<file path="src/rtl/alu_operand_stage_if.sv">
// Decoded-op handshake between the decoder (master) and alu_operand_stage (slave).
interface alu_operand_stage_if #(
  parameter int AW   = 4,
  parameter int IMMW = 16
);
  logic            in_valid;
  logic            in_ready;
  logic [3:0]      in_func;
  logic [AW-1:0]   in_rs;
  logic [AW-1:0]   in_rt;
  logic [AW-1:0]   in_rd;
  logic [IMMW-1:0] in_imm;
  logic            in_use_imm;
  logic            in_wb;

  modport master (
    output in_valid, in_func, in_rs, in_rt, in_rd, in_imm, in_use_imm, in_wb,
    input  in_ready
  );

  modport slave (
    input  in_valid, in_func, in_rs, in_rt, in_rd, in_imm, in_use_imm, in_wb,
    output in_ready
  );
endinterface

</file>
<file path="src/rtl/alu_operand_stage.sv">
// Operand-fetch / writeback pipeline around an external combinational ALU, with register file.
// Build option: define ALU_FWD_EN to forward pending results instead of stalling on RAW hazards.
module alu_operand_stage #(
  parameter int N    = 32,
  parameter int AW   = 4,
  parameter int IMMW = 16
) (
  input  logic                 clk,
  input  logic                 rst,
  alu_operand_stage_if.slave   op_if,
  output logic [N-1:0]         alu_a_o,
  output logic [N-1:0]         alu_b_o,
  output logic [3:0]           alu_func_o,
  input  logic [N-1:0]         alu_res_i,
  output logic                 res_valid_o,
  output logic [AW-1:0]        res_rd_o,
  output logic [N-1:0]         res_data_o,
  input  logic [AW-1:0]        dbg_addr_i,
  output logic [N-1:0]         dbg_data_o
);

  localparam int NREG = 2**AW;

  logic [N-1:0]  rf_q [NREG];

  logic          op_v_q, op_v_d;
  logic          op_wb_q, op_wb_d;
  logic [AW-1:0] op_rd_q, op_rd_d;
  logic [N-1:0]  alu_a_q, alu_a_d;
  logic [N-1:0]  alu_b_q, alu_b_d;
  logic [3:0]    alu_func_q, alu_func_d;

  logic          wb_v_q, wb_v_d;
  logic          wb_wb_q, wb_wb_d;
  logic [AW-1:0] res_rd_q, res_rd_d;
  logic [N-1:0]  res_data_q, res_data_d;

  logic [N-1:0]  rs_rf, rt_rf, imm_ext;
  logic [N-1:0]  a_val, b_val;
  logic          rs_hit_op, rs_hit_wb, rt_hit_op, rt_hit_wb;
  logic          op_pend, wb_pend;
  logic          in_ready;
  logic          accept;
  logic          rf_we;

  assign imm_ext = {{(N-IMMW){op_if.in_imm[IMMW-1]}}, op_if.in_imm};
  assign op_pend = op_v_q && op_wb_q && (op_rd_q != '0);
  assign wb_pend = wb_v_q && wb_wb_q && (res_rd_q != '0);
  assign rf_we   = wb_pend;

  // Register 0 is hardwired to zero on every read port.
  always_comb begin
    rs_rf      = (op_if.in_rs == '0) ? '0 : rf_q[op_if.in_rs];
    rt_rf      = (op_if.in_rt == '0) ? '0 : rf_q[op_if.in_rt];
    dbg_data_o = (dbg_addr_i == '0)  ? '0 : rf_q[dbg_addr_i];
  end

  always_comb begin
    rs_hit_op = op_pend && (op_rd_q == op_if.in_rs);
    rs_hit_wb = wb_pend && (res_rd_q == op_if.in_rs);
    rt_hit_op = !op_if.in_use_imm && op_pend && (op_rd_q == op_if.in_rt);
    rt_hit_wb = !op_if.in_use_imm && wb_pend && (res_rd_q == op_if.in_rt);
`ifdef ALU_FWD_EN
    // The OP stage holds the youngest write, so it wins over WB.
    a_val = rs_hit_op ? alu_res_i : (rs_hit_wb ? res_data_q : rs_rf);
    if (op_if.in_use_imm) b_val = imm_ext;
    else                  b_val = rt_hit_op ? alu_res_i : (rt_hit_wb ? res_data_q : rt_rf);
    in_ready = !rst;
`else
    a_val    = rs_rf;
    b_val    = op_if.in_use_imm ? imm_ext : rt_rf;
    in_ready = !rst && !(rs_hit_op || rs_hit_wb || rt_hit_op || rt_hit_wb);
`endif
  end

  assign op_if.in_ready = in_ready;
  assign accept         = op_if.in_valid && in_ready;

  always_comb begin
    op_v_d     = accept;
    op_wb_d    = op_wb_q;
    op_rd_d    = op_rd_q;
    alu_a_d    = alu_a_q;
    alu_b_d    = alu_b_q;
    alu_func_d = alu_func_q;
    if (accept) begin
      op_wb_d    = op_if.in_wb;
      op_rd_d    = op_if.in_rd;
      alu_a_d    = a_val;
      alu_b_d    = b_val;
      alu_func_d = op_if.in_func;
    end
    wb_v_d     = op_v_q;
    wb_wb_d    = wb_wb_q;
    res_rd_d   = res_rd_q;
    res_data_d = res_data_q;
    if (op_v_q) begin
      wb_wb_d    = op_wb_q;
      res_rd_d   = op_rd_q;
      res_data_d = alu_res_i;
    end
  end

  always_ff @(posedge clk or posedge rst) begin
    if (rst) begin
      op_v_q     <= 1'b0;
      op_wb_q    <= 1'b0;
      op_rd_q    <= '0;
      alu_a_q    <= '0;
      alu_b_q    <= '0;
      alu_func_q <= '0;
      wb_v_q     <= 1'b0;
      wb_wb_q    <= 1'b0;
      res_rd_q   <= '0;
      res_data_q <= '0;
    end else begin
      op_v_q     <= op_v_d;
      op_wb_q    <= op_wb_d;
      op_rd_q    <= op_rd_d;
      alu_a_q    <= alu_a_d;
      alu_b_q    <= alu_b_d;
      alu_func_q <= alu_func_d;
      wb_v_q     <= wb_v_d;
      wb_wb_q    <= wb_wb_d;
      res_rd_q   <= res_rd_d;
      res_data_q <= res_data_d;
    end
  end

  always_ff @(posedge clk or posedge rst) begin
    if (rst) begin
      for (int i = 0; i < NREG; i++) rf_q[i] <= '0;
    end else if (rf_we) begin
      rf_q[res_rd_q] <= res_data_q;
    end
  end

  assign alu_a_o     = alu_a_q;
  assign alu_b_o     = alu_b_q;
  assign alu_func_o  = alu_func_q;
  assign res_valid_o = wb_v_q;
  assign res_rd_o    = res_rd_q;
  assign res_data_o  = res_data_q;

endmodule
</file>
<file path="src/flat_wrapper.sv">
// flat-port wrapper written by rule: the top's interface ports become plain ports
module alu_operand_stage_flat 
#(
  parameter int N    = 32,
  parameter int AW   = 4,
  parameter int IMMW = 16
)
  (clk, rst, alu_a_o, alu_b_o, alu_func_o, alu_res_i, res_valid_o, res_rd_o, res_data_o, dbg_addr_i, dbg_data_o, op_if_in_valid, op_if_in_func, op_if_in_rs, op_if_in_rt, op_if_in_rd, op_if_in_imm, op_if_in_use_imm, op_if_in_wb, op_if_in_ready);
  alu_operand_stage_if #(.AW(AW), .IMMW(IMMW)) op_if_i ();
  input  logic clk;
  input  logic rst;
  output logic [N-1:0] alu_a_o;
  output logic [N-1:0] alu_b_o;
  output logic [3:0] alu_func_o;
  input  logic [N-1:0] alu_res_i;
  output logic res_valid_o;
  output logic [AW-1:0] res_rd_o;
  output logic [N-1:0] res_data_o;
  input  logic [AW-1:0] dbg_addr_i;
  output logic [N-1:0] dbg_data_o;
  input wire logic [$bits(op_if_i.in_valid)-1:0] op_if_in_valid;
  input wire logic [$bits(op_if_i.in_func)-1:0] op_if_in_func;
  input wire logic [$bits(op_if_i.in_rs)-1:0] op_if_in_rs;
  input wire logic [$bits(op_if_i.in_rt)-1:0] op_if_in_rt;
  input wire logic [$bits(op_if_i.in_rd)-1:0] op_if_in_rd;
  input wire logic [$bits(op_if_i.in_imm)-1:0] op_if_in_imm;
  input wire logic [$bits(op_if_i.in_use_imm)-1:0] op_if_in_use_imm;
  input wire logic [$bits(op_if_i.in_wb)-1:0] op_if_in_wb;
  output wire logic [$bits(op_if_i.in_ready)-1:0] op_if_in_ready;
  assign op_if_i.in_valid = op_if_in_valid;
  assign op_if_i.in_func = op_if_in_func;
  assign op_if_i.in_rs = op_if_in_rs;
  assign op_if_i.in_rt = op_if_in_rt;
  assign op_if_i.in_rd = op_if_in_rd;
  assign op_if_i.in_imm = op_if_in_imm;
  assign op_if_i.in_use_imm = op_if_in_use_imm;
  assign op_if_i.in_wb = op_if_in_wb;
  assign op_if_in_ready = op_if_i.in_ready;
  alu_operand_stage #(.N(N), .AW(AW), .IMMW(IMMW)) u_core (.clk(clk), .rst(rst), .op_if(op_if_i), .alu_a_o(alu_a_o), .alu_b_o(alu_b_o), .alu_func_o(alu_func_o), .alu_res_i(alu_res_i), .res_valid_o(res_valid_o), .res_rd_o(res_rd_o), .res_data_o(res_data_o), .dbg_addr_i(dbg_addr_i), .dbg_data_o(dbg_data_o));
endmodule
</file>
<file path="config.mk">
export PLATFORM = asap7
export DESIGN_NAME = alu_operand_stage_flat
export DESIGN_NICKNAME = d
export VERILOG_FILES = /design/src/rtl/alu_operand_stage_if.sv /design/src/rtl/alu_operand_stage.sv /design/src/flat_wrapper.sv
export SDC_FILE = /design/constraint.sdc
export NUM_CORES = 1
export LEC_CHECK = 0
export BUFFER_PORTS_ARGS = -buffer_cell BUFx4_ASAP7_75t_R
export CAP_MARGIN = 10
export CORE_UTILIZATION = 35
export CORNER = WC
export DETAILED_ROUTE_END_ITERATION = 10
export PLACE_DENSITY = 0.55
export SLEW_MARGIN = 20
export SYNTH_ARGS = -nofsm -noshare
export SYNTH_HDL_FRONTEND = slang
export SYNTH_SLANG_ARGS = --single-unit
</file>
<file path="constraint.sdc">
# times in ps, capacitances in fF
create_clock -name clk -period 7060 [get_ports clk]
set_input_delay 1412 -clock clk [delete_from_list [all_inputs] [get_ports clk]]
set_output_delay 1412 -clock clk [all_outputs]
set_load 0.5 [all_outputs]
</file>
[Word-level counts from Yosys, hierarchy flattened]
Index checks and enable logic that the tools add are counted.
Word-level totals
  input port bits: 73
  bits in registers: 624
  output and inout bits: 138
  word-level logic and storage cells: 79
Operators by class
  bitwise logic cells: 4
  eq/ne operators: 4
  reductions and logical operators: 24
  magnitude comparators: 5
  muxes and demuxes: 16
Operator list (count)
  $bwmux 512: 1
  $bmux 32 s4: 3
  $mux 32: 11
  $demux 32 s4: 1
  $ge 5x5->1 const B: 4
  $not 4->5: 4
  $eq 4x4->1: 4
  $logic_and 1x1->1: 13
  $logic_not 4->1: 3
  $reduce_bool 4->1: 2
  $lt 5x1->1 const B: 1
  $logic_not 1->1: 3
  $logic_or 1x1->1: 3

[Longest topological paths before layout]
Gate-level depths: netlist (run 1).
  depth in word-level cells: 9
  mapped depth: 9
  depth with buffers taken out: 5

[Least setup slack after synthesis (run 1)]
Ideal clock, no wire load.
  kind: input-to-output
  start point: input rst
  end point: output op_if_in_ready
  data required time: 5648.0 ps
  stages on the path: 5
  buffers on the path: 2
  data arrival time: 4757.9 ps
  slack: 890.1 ps
  path through: INVx1 OA221x2 BUFx6f OA211x2 BUFx2
On the way
  word-level cells in the longest chain between the ends: 2
Ends and longest elaborated chain
  from (decl): RTL line flat_wrapper.sv:11  | input logic rst;
  $logic_not 1->1: RTL line alu_operand_stage.sv:72  | in_ready = !rst && !(rs_hit_op || rs_hit_wb || rt_hit_op || rt_hit_wb);
  $logic_and 1x1->1: RTL line alu_operand_stage.sv:72
  to (decl): RTL line flat_wrapper.sv:29  | output wire logic [$bits(op_if_i.in_ready)-1:0] op_if_in_ready;
No other way between the ends.

[Final worst setup path (run 1)]
  start point: input dbg_addr_i[2]
  end point: output dbg_data_o[10]
On the way
  word-level cells in the longest chain between the ends: 5
  elaborated cells on any way between the ends: 6
  those cells by class: mux: 4; bitwise: 1; reduce/logical: 1
Ends and longest elaborated chain
  from (decl): RTL line flat_wrapper.sv:19  | input logic [AW-1:0] dbg_addr_i;
  $not 4->5 (implied by the code): RTL line alu_operand_stage.sv:55  | dbg_data_o = (dbg_addr_i == '0) ? '0 : rf_q[dbg_addr_i];
  $bmux 32 s4: RTL line alu_operand_stage.sv:55
  $mux 32 (implied by the code) (2 in series): RTL line alu_operand_stage.sv:55
  $mux 32 *: RTL line alu_operand_stage.sv:55
  to (decl): RTL line flat_wrapper.sv:20  | output logic [N-1:0] dbg_data_o;
Mark *: on every way between the ends. The rest lies on a longest branch, timed or not. The select of a mux whose other input is x is not followed.

==> results of run 1 <==
[layout make-up]
cell class / instances / area (sq um) / area share
clock inverters: 13 / 1.08 / 0.00166
tie cells: 592 / 25.9 / 0.0399
clock buffers: 58 / 15.0 / 0.0231
flip-flops and latches: 592 / 224 / 0.346
multi-input cells: 3129 / 316 / 0.487
inverters: 416 / 18.5 / 0.0284
repair buffers: 362 / 37.0 / 0.0570
well taps: 381 / 11.1 / 0.0171
[kinds of logic (layout without fill, tap and decap cells)]
family	after synthesis	after routing
AO/OA/AOI/OAI	1814	1814
AND/OR/NAND/NOR	1303	1303
buffers and inverters	897	849
flip-flops	592	592
XOR/XNOR	12	12
other	1	592
[report_power, final]
part,total (mW),switching [mW],leakage (nW),internal (mW)
logic,0.182,0.0780,4360,0.100
registers,0.155,0.0329,1350,0.121
clock network,0.0665,0.0308,338,0.0354
[worst max-delay path: cells and delay by family]
kind	cells	cell delay, ps
buffers and inverters	5	502
AOI/OAI and AO/OA	1	72
and+or+nand+nor	1	68
[stage by stage]
stage                     utilization  std cells  area [sq um]
after global routing            0.384       5543           649
after floorplan                     -       5210           622
after global placement          0.373       5458           630
after CTS                       0.382       5531           647
after detailed placement        0.373       5460           631
final                           0.384       5543           649
[cell usage after synthesis, types with 3 or more instances]
library cell	number	area, sq um
AO33x2	62	9.04
INVx1	415	18.2
BUFx2	401	29.2
NOR2x1	99	8.66
XNOR2x2	6	0.962
BUFx4f	6	0.700
AOI221x1	7	1.43
AND2x2	87	7.61
AOI22x1	10	1.46
DFFASRHQNx1	592	224
BUFx12f	5	1.31
AO32x1	18	2.10
BUFx3	66	5.77
OR3x1	273	23.9
OA211x2	507	59.1
AND4x1	3	0.306
AND3x1	35	3.06
OA21x2	583	59.5
OR2x2	3	0.262
OA222x2	7	1.22
NAND2x1	796	69.6
OR5x1	3	0.350
XNOR2x1	4	0.700
AO21x1	477	41.7
OA31x2	47	10.3
AO221x1	88	12.8
[state kept, by name, summed over array words and instances, names as in the netlist]
name and count:
u_core.alu_a_o 32, u_core.alu_b_o 32, u_core.alu_func_o 4, u_core.op_rd_q 4, u_core.op_v_q 1, u_core.op_wb_q 1, u_core.res_data_o 32, u_core.res_rd_o 4
u_core.res_valid_o 1, u_core.rf_q 480, u_core.wb_wb_q 1
[worst paths after layout]
| path | to | slack, ps | cells after the start |
|---|---|---|---|
| max | dbg_data_o[10] | 3560 | 7 |
| min | u_core.rf_q[50] | 103 | 2 |
| max reg2reg | u_core.alu_b_o[22] | 6139 | 6 |
| min reg2reg | u_core.rf_q[50] | 103 | 2 |
| max in group asynchronous | u_core.alu_func_o[2] | 5378 | 5 |
| min in group asynchronous | u_core.rf_q[25] | 1289 | 2 |
[per-layer routing]
| layer | global-route usage | up-vias | wire [um] |
|---|---|---|---|
| M1 | - | 16600 | - |
| M5 | 0.0238 | 18 | 601 |
| M2 | 0.316 | 29900 | 7730 |
| M4 | 0.0416 | 413 | 2990 |
| M6 | 0 | 4 | 12 |
| M3 | 0.295 | 4442 | 11200 |
| M7 | 0.000504 | - | 9 |
==> results by group, run 1 <==
STA
  – Fin crit share: 0.496
  – Fmax: 286 MHz
  – Fin Hold WS: 103 ps
  – Worst-Margin Slew: 301 ps
  – Fin crit period: 3500 ps
  – Hold Vio Cnt, Final: 0
  – Unrepaired setup endpoints after global routing: false
  – Pins Over Slew Limit: 0
  – Fin Setup TNS: 0 ps
  – Clock Skew: 14.7 ps
  – Slew Limit Headroom: 0.0598
  – Final setup viols: 0
  – Min setup slack post-route: 3560 ps

Power and ir drop
  – Cell Pwr Density: 623 nW/um^2
  – VDD IR-drop max: 0.000181 V
  – Leakage: 6050 nW
  – Total power: 404 uW

Route
  – WL per Instance: 4.07 um
  – Post-route ant nets: 0
  – Via density: 9.26
  – DRT Pass-1 Iters: 6
  – Total Wirelength: 22600 um
  – Vias after detailed routing: 51300
  – DRC violations left: 0
  – Initial DRC Count: 1434

Placed design
  – DP HPWL: 14200 um
  – Dpl ws: 3583 ps
  – Gp weighted congestion: 0.604
  – # port buffers: 210

Floorplanning
  – Core Rows: 152
  – Die H: 43.3 um
  – Core box area: 1690 sq um
  – Initial Util: 0.353
  – IO Count: 211
  – Die W: 43.3 um
  – Die Area: 1870 sq um

Setup path
  – Crit. End Element: output pin
  – RR Startpoint: u_core.op_v_q
  – Crit-path max FO: 47
  – Crit path max-delay cell type: BUFx2
  – WS Path Type: input port to output pin
  – Worst Setup Start Kind: input port
  – Cell Chain, Critical Path: BUFx4, BUFx2, INVx3, BUFx3, OR3x1, AO33x2, BUFx4
  – Critical Path Start: dbg_addr_i[2]
  – WP data arrival: 2088 ps
  – Max incr delay on CP: 133 ps
  – Worst Path Required: 5648 ps
  – Worst path most repeated cell: BUFx4

Synth
  – Netlist cell types: 38
  – Avg Inst Size Synth: 0.129 sq um
  – Seq/Total Area, Yosys: 0.376
  – Post-synthesis xor/xnor area fraction: 0.00333
  – Synth Cell Area: 596 sq um
  – Largest family of logic cells by synthesized area: compound AO/OA/AOI/OAI gates
  – Main synth FF type: DFFASRHQNx1
  – Yosys reg bits: 592
  – Simple-gate portion of the synthesized area: 0.192
  – Ys Warns: 1
  – Compound-cell area share of the yosys netlist: 0.335
  – Async SR Flop Fraction: 1.00
  – Adder-Cell Fraction of Synth Area: 0
  – Syn Inst Count: 4619

Clocking
  – Max Root-Sink Buffers: 3
  – # hold bufs at CTS: 0
  – Post-CTS resize count: 0
  – CTS root buffer: BUFx8
  – Clock sinks: 592
  – CTS Buf Count: 39
  – Clk slew on worst S/H paths: 25 ps
  – Latest clock arrival within the worst-skew pair: 147 ps
  – Setup bufs post-CTS: 0
  – CTS tree: built
  – H-tree Lvls: 2

Global route
  – GRT Residual Overflow: 0
  – Vias in the first global route: 41100
  – Gr usage total: 0.139
  – Largest net degree at the start of global routing: 81
  – First-pass GRT wire length: 30400 um

Finish
  – Diode count: 0
  – Fraction of layout cells with a size suffix above 1: 0.339
  – Commonest non-fill, non-tap cell in the layout: NAND2x1
  – Nets: 5205
  – Area grow syn2layout: 8.87%
  – Fill count: 8477
  – Most frequent cells in the layout: NAND2x1, DFFASRHQNx1, TIEHIx1, OA21x2, OA211x2

Hold path
  – Worst Hold Class: flip-flop to flip-flop
  – Worst hold start: u_core.rf_q[50]

Run
  – Max-cap violations: 0

Status
  – Outcome: finished, final reports clean
No activity file was read; power rests on OpenSTA's default activity.
==> run 2, diff against run 1 <==
clock period = 3530 ps   (was 7060 ps; I/O delays follow)
==> run 2 against run 1 <==
First-iteration DRC count grew 12%. Worst hold slack gained 0.36 ps. Sequential share of layout area shrank 0.091 points. Critical path type unchanged. Count of clock-buffer cells in the layout grew 1. Via count shrank 0.11%. Largest cell class unchanged. Total power grew 98%. Critical endpoint is now dbg_data_o[24]. Highest routed layer is now M6.
==> results by group, run 2 (synthesized netlist as in run 1, its figures left out) <==
Setup path
  – Worst Setup Start Kind: input port
  – Crit-path max FO: 80
  – WP data arrival: 1360 ps
  – Crit. End Element: output pin
  – Worst Path Required: 2824 ps
  – WS Path Type: input port to output pin
  – Worst-case reg-to-reg path depth: 8

Floorplanning
  – Die W: 43.3 um
  – Die H: 43.3 um
  – IO Count: 211
  – Core Rows: 152
  – Initial Util: 0.353
  – Core box area: 1690 sq um
  – Die Area: 1870 sq um

Hold path
  – Worst Hold Class: flip-flop to flip-flop
  – Hold path cells: 2

Power and ir drop
  – Total power: 801 uW
  – Clock Power Share: 0.166
  – Net Sw Frac: 0.352
  – Sequential Power Share: 0.386
  – Leakage: 6100 nW
  – Combinational share of power: 0.449
  – Psw: 282 uW
  – VDD IR-drop max: 0.000404 V
  – Cell Pwr Density: 1230 nW/um^2
  – Int Power: 513 uW

Route
  – WL per Instance: 4.07 um
  – Via density: 9.26
  – Post-route ant nets: 0
  – Initial DRC Count: 1607
  – DRT Pass-1 Iters: 5
  – Total Wirelength: 22500 um
  – Vias after detailed routing: 51300
  – DRC violations left: 0

Clocking
  – Setup bufs post-CTS: 0
  – Clock sinks: 592
  – Latest clock arrival within the worst-skew pair: 145 ps
  – Max Root-Sink Buffers: 3
  – CTS Buf Count: 38
  – Clk slew on worst S/H paths: 23 ps
  – CTS root buffer: BUFx8
  – H-tree Lvls: 2
  – CTS tree: built
  – # hold bufs at CTS: 0
  – Post-CTS resize count: 0

Finish
  – Most frequent cells in the layout: NAND2x1, DFFASRHQNx1, TIEHIx1, OA21x2, OA211x2
  – Area grow syn2layout: 9.16%
  – Max reg flops: 480
  – Diode count: 0
  – Sequential cell area: 224 sq um
  – Layout Utilization: 0.385
  – Commonest non-fill, non-tap cell in the layout: NAND2x1
  – Reg with most FFs: u_core.rf_q
  – Area of the multi-input gates: 316 sq um
  – Fill count: 8561
  – Fraction of layout cells with a size suffix above 1: 0.339
  – Post-route cell area: 651 sq um
  – Nets: 5203

Global route
  – Largest net degree at the start of global routing: 82
  – GRT Residual Overflow: 0
  – Vias in the first global route: 40600
  – Gr usage total: 0.139
  – First-pass GRT wire length: 30400 um

STA
  – Final setup viols: 0
  – Pins Over Slew Limit: 0
  – Fin crit share: 0.585
  – Clock Skew: 13.6 ps
  – Slew Limit Headroom: 0.159
  – Worst-Margin Slew: 269 ps
  – Fmax: 484 MHz
  – Fin Setup TNS: 0 ps
  – Fin crit period: 2066 ps
  – Unrepaired setup endpoints after global routing: false
  – Hold Vio Cnt, Final: 0

Placed design
  – Gp weighted congestion: 0.601
  – # port buffers: 210
  – DP HPWL: 14100 um
  – Post-Place Cell Area: 631 sq um

Status
  – Outcome: finished, final reports clean

Run
  – Max-cap violations: 0
-- run 2: critical path, cell delays in order --
cell and delay, ps:
BUFx12 27, BUFx24 41, BUFx5 124, BUFx6f 108
NAND2x1 29, OA211x2 66, OR3x1 46, AO33x2 73
BUFx4 49
-- run 2: final timing paths --
check / startpoint / to / slack, ps
max: dbg_addr_i[0] / dbg_data_o[24] / 1464
min: u_core.rf_q[60] / u_core.rf_q[60] / 103
max reg2reg: u_core.res_rd_o[0] / u_core.alu_b_o[0] / 2720
min reg2reg: u_core.rf_q[60] / u_core.rf_q[60] / 103
max in group asynchronous: rst / u_core.rf_q[243] / 2272
min in group asynchronous: rst / u_core.res_data_o[1] / 589
-- run 2: routing by layer --
layer  track usage  routed length, um
M2           0.325               7900
M3           0.288              11000
M4          0.0400               2980
M5          0.0244                613
M6               0                  4
M7               0                  0
-- run 2: metrics by stage --
| stage | hold slack [ps] | worst slack, ps | instances |
|---|---|---|---|
| final | 103 | 1464 | 5540 |
| after global placement | 103 | 1440 | 5445 |
| after detailed placement | 103 | 1509 | 5456 |
| after global routing | 107 | 1466 | 5540 |
| after floorplan | 100 | 360 | 5210 |
| after CTS | 103 | 1505 | 5525 |
-- run 2: power by group through the flow --
stage	logic (mW)	registers, mW	clock network, mW
final	0.359	0.309	0.133
after CTS	0.355	0.308	0.133
after global placement	0.352	0.311	0
after floorplan	0.301	0.304	0
after detailed placement	0.354	0.311	0
after global routing	0.374	0.313	0.138
-- run 2: cell type report --
type                            instances  area share
Multi-Input combinational cell       3129       0.486
Sequential cell                       592       0.345
Timing Repair Buffer                  361      0.0595
Tie cell                              592      0.0398
Inverter                              416      0.0284
Clock buffer                           59      0.0232
Tap cell                              381      0.0171
Clock inverter                         10     0.00148
==> run 3, diff against run 2 <==
ABC_AREA = 1   (was unset)
clock period = 2110 ps   (was 3530 ps; I/O delays follow)
==> run 3 against run 2 <==
First-iteration DRC count fell by 27%. Register-to-register slack worse by 1400 ps. Utilization is 0.078 points lower. Synthesized cell count down 3.3%. Total power shrank 12%. Sequential power fell by 17%. Non-clock buffer count is 25 lower. Setup slack got worse by 950 ps.
==> results by group, run 3 <==
Finish
  – Reg with most FFs: u_core.rf_q
  – Most frequent cells in the layout: AO21x1, NOR2x1, DFFASRHQNx1, TIEHIx1, INVx1
  – Layout Utilization: 0.384
  – Area grow syn2layout: 8.82%
  – Max reg flops: 480
  – Diode count: 0
  – Commonest non-fill, non-tap cell in the layout: AO21x1
  – Nets: 5076
  – Fraction of layout cells with a size suffix above 1: 0.148

Route
  – Total Wirelength: 21300 um
  – Vias after detailed routing: 48100
  – Post-route ant nets: 0
  – DRT Pass-1 Iters: 5
  – Initial DRC Count: 1177
  – WL per Instance: 3.94 um
  – Via density: 8.89
  – DRC violations left: 0

Clocking
  – CTS root buffer: BUFx8
  – # hold bufs at CTS: 0
  – Max Root-Sink Buffers: 3
  – CTS Buf Count: 38
  – Clk slew on worst S/H paths: 23 ps
  – CTS tree: built
  – Post-CTS resize count: 0
  – Clock sinks: 592
  – Latest clock arrival within the worst-skew pair: 148 ps
  – H-tree Lvls: 2
  – Setup bufs post-CTS: 0

Status
  – Outcome: finished, final reports clean

Power and ir drop
  – Clock Power Share: 0.314
  – Sequential Power Share: 0.362
  – Net Sw Frac: 0.373
  – Psw: 262 uW
  – Int Power: 435 uW
  – Leakage: 6490 nW
  – VDD IR-drop max: 0.000510 V
  – Total power: 704 uW
  – Combinational share of power: 0.323
  – Cell Pwr Density: 1090 nW/um^2

Placed design
  – # port buffers: 210
  – Gp weighted congestion: 0.593
  – DP HPWL: 13200 um
  – Dpl ws: 554 ps

Synth
  – Simple-gate portion of the synthesized area: 0.116
  – Top cells by area, synth: DFFASRHQNx1, AO21x1, NOR2x1
  – Count leader, synth: AO21x1
  – Largest family of logic cells by synthesized area: compound AO/OA/AOI/OAI gates
  – Compound-cell area share of the yosys netlist: 0.405
  – Ys Warns: 1
  – Post-synthesis xor/xnor area fraction: 0.00434
  – Seq/Total Area, Yosys: 0.380
  – Avg Inst Size Synth: 0.132 sq um
  – Syn Inst Count: 4468
  – Main synth FF type: DFFASRHQNx1
  – Commonest cells in the netlist: AO21x1, NOR2x1, DFFASRHQNx1, INVx1, BUFx2
  – Synth Cell Area: 591 sq um
  – Adder-Cell Fraction of Synth Area: 0
  – Async SR Flop Fraction: 1.00
  – Top-area cell type share of the netlist area: 0.380
  – Post-synth top area cell: DFFASRHQNx1
  – Yosys reg bits: 592
  – Netlist cell types: 34

Setup path
  – Worst Setup Start Kind: input port
  – Crit path max-delay cell type: BUFx2
  – Worst path most repeated cell: AO21x1
  – Crit path buf inv count: 5
  – WS Path Type: input port to output pin
  – Worst-case reg-to-reg path depth: 8
  – WP depth: 10
  – Flop2flop setup slack: 1364 ps
  – Cell Chain, Critical Path: BUFx6f, INVx6, NOR2x1, BUFx5, BUFx2, AO22x1, OA21x2, AO21x1, AO21x1, BUFx4
  – Critical path's top delay family: buffers and inverters
  – Max incr delay on CP: 135 ps
  – Crit-path max FO: 59
  – Worst Path Required: 1688 ps
  – RR Startpoint: u_core.res_rd_o[1]
  – Critical Path Start: dbg_addr_i[0]
  – WP data arrival: 1175 ps
  – Crit. End Element: output pin

STA
  – Hold Vio Cnt, Final: 0
  – Fmax: 626 MHz
  – Final setup viols: 0
  – Fin crit period: 1597 ps
  – Min setup slack post-route: 513 ps
  – Unrepaired setup endpoints after global routing: false
  – Fin Setup TNS: 0 ps
  – Worst-Margin Slew: 264 ps
  – Slew Limit Headroom: 0.175
  – Fin crit share: 0.757
  – Pins Over Slew Limit: 0
  – Clock Skew: 15.1 ps

Hold path
  – Worst hold start: u_core.alu_func_o[3]
  – Hold path cells: 3
  – Worst Hold Class: flip-flop to flip-flop

Floorplanning
  – Die W: 43.1 um
  – Core Rows: 151
  – Core box area: 1670 sq um
  – Initial Util: 0.353
  – Die Area: 1860 sq um
  – IO Count: 211
  – Die H: 43.1 um

Global route
  – First-pass GRT wire length: 29000 um
  – Largest net degree at the start of global routing: 85
  – GRT Residual Overflow: 0
  – Vias in the first global route: 39600
  – Gr usage total: 0.133

Run
  – Max-cap violations: 0
run 3: cell count changes in the layout (fill, tap and decap cells not counted), moves of 62 or more:
cell,previous run,this run
AO21x1,477,1153
AO33x2,62,0
AOI21x1,2,299
AOI221x1,7,109
NAND2x1,796,67
NOR2x1,99,599
OA211x2,507,0
OA21x2,583,257
OAI21x1,2,306
OR3x1,273,8
run 3: stage by stage:
step | hold WS (ps) | instance area [sq um] | cells
after floorplan | 93.7 | 617 | 5059
final | 93.0 | 643 | 5410
after CTS | 94.5 | 640 | 5400
after global routing | 99.1 | 643 | 5410
after detailed placement | 94.8 | 624 | 5331
after global placement | 94.1 | 622 | 5325
run 3: per-layer routing:
metal	up-vias	routed length (um)	track usage
M1	15800	-	-
M2	27900	7720	0.315
M3	4018	9970	0.263
M4	342	3110	0.0531
M5	10	493	0.0204
M6	2	9	0.0000332
M7	-	2	0.000149
run 3: final cells by class:
| cell class | instances | area (sq um) |
|---|---|---|
| fill | 8384 | 1030 |
| multi-input combinational | 3032 | 310 |
| sequential | 592 | 224 |
| timing repair buffer | 336 | 35.9 |
| tie | 592 | 25.9 |
| inverter | 411 | 18.7 |
| clock buffer | 61 | 15.4 |
| tap | 378 | 11.0 |
| clock inverter | 8 | 0.991 |
run 3: power groups by stage:
stage / combinational (mW) / sequential, mW / clock [mW]
floorplan: 0.178 / 0.253 / 0
global placement: 0.223 / 0.259 / 0
detailed placement: 0.224 / 0.259 / 0
CTS: 0.225 / 0.255 / 0.223
global route: 0.237 / 0.257 / 0.231
finish: 0.228 / 0.255 / 0.221
run 3: kinds of logic after synthesis:
| kind of cell | count (synthesis) |
|---|---|
| AOI/OAI and AO/OA | 2256 |
| buffers and inverters | 843 |
| and+or+nand+nor | 760 |
| DFF | 592 |
| xor gates and xnor gates | 16 |
| other | 1 |
run 3: final timing paths:
path / end
hold reg to reg: u_core.alu_func_o[3]
setup reg to reg: u_core.alu_b_o[1]
hold / removal: u_core.alu_func_o[3]
max in group asynchronous: u_core.rf_q[49]
min in group asynchronous: u_core.alu_func_o[3]
setup / recovery: dbg_data_o[30]
run 3: worst min-delay path: stages, from the launching register on:
cell and delay, ps:
DFFASRHQNx1 78, INVx1 17, OAI21x1 12, OAI21x1 10
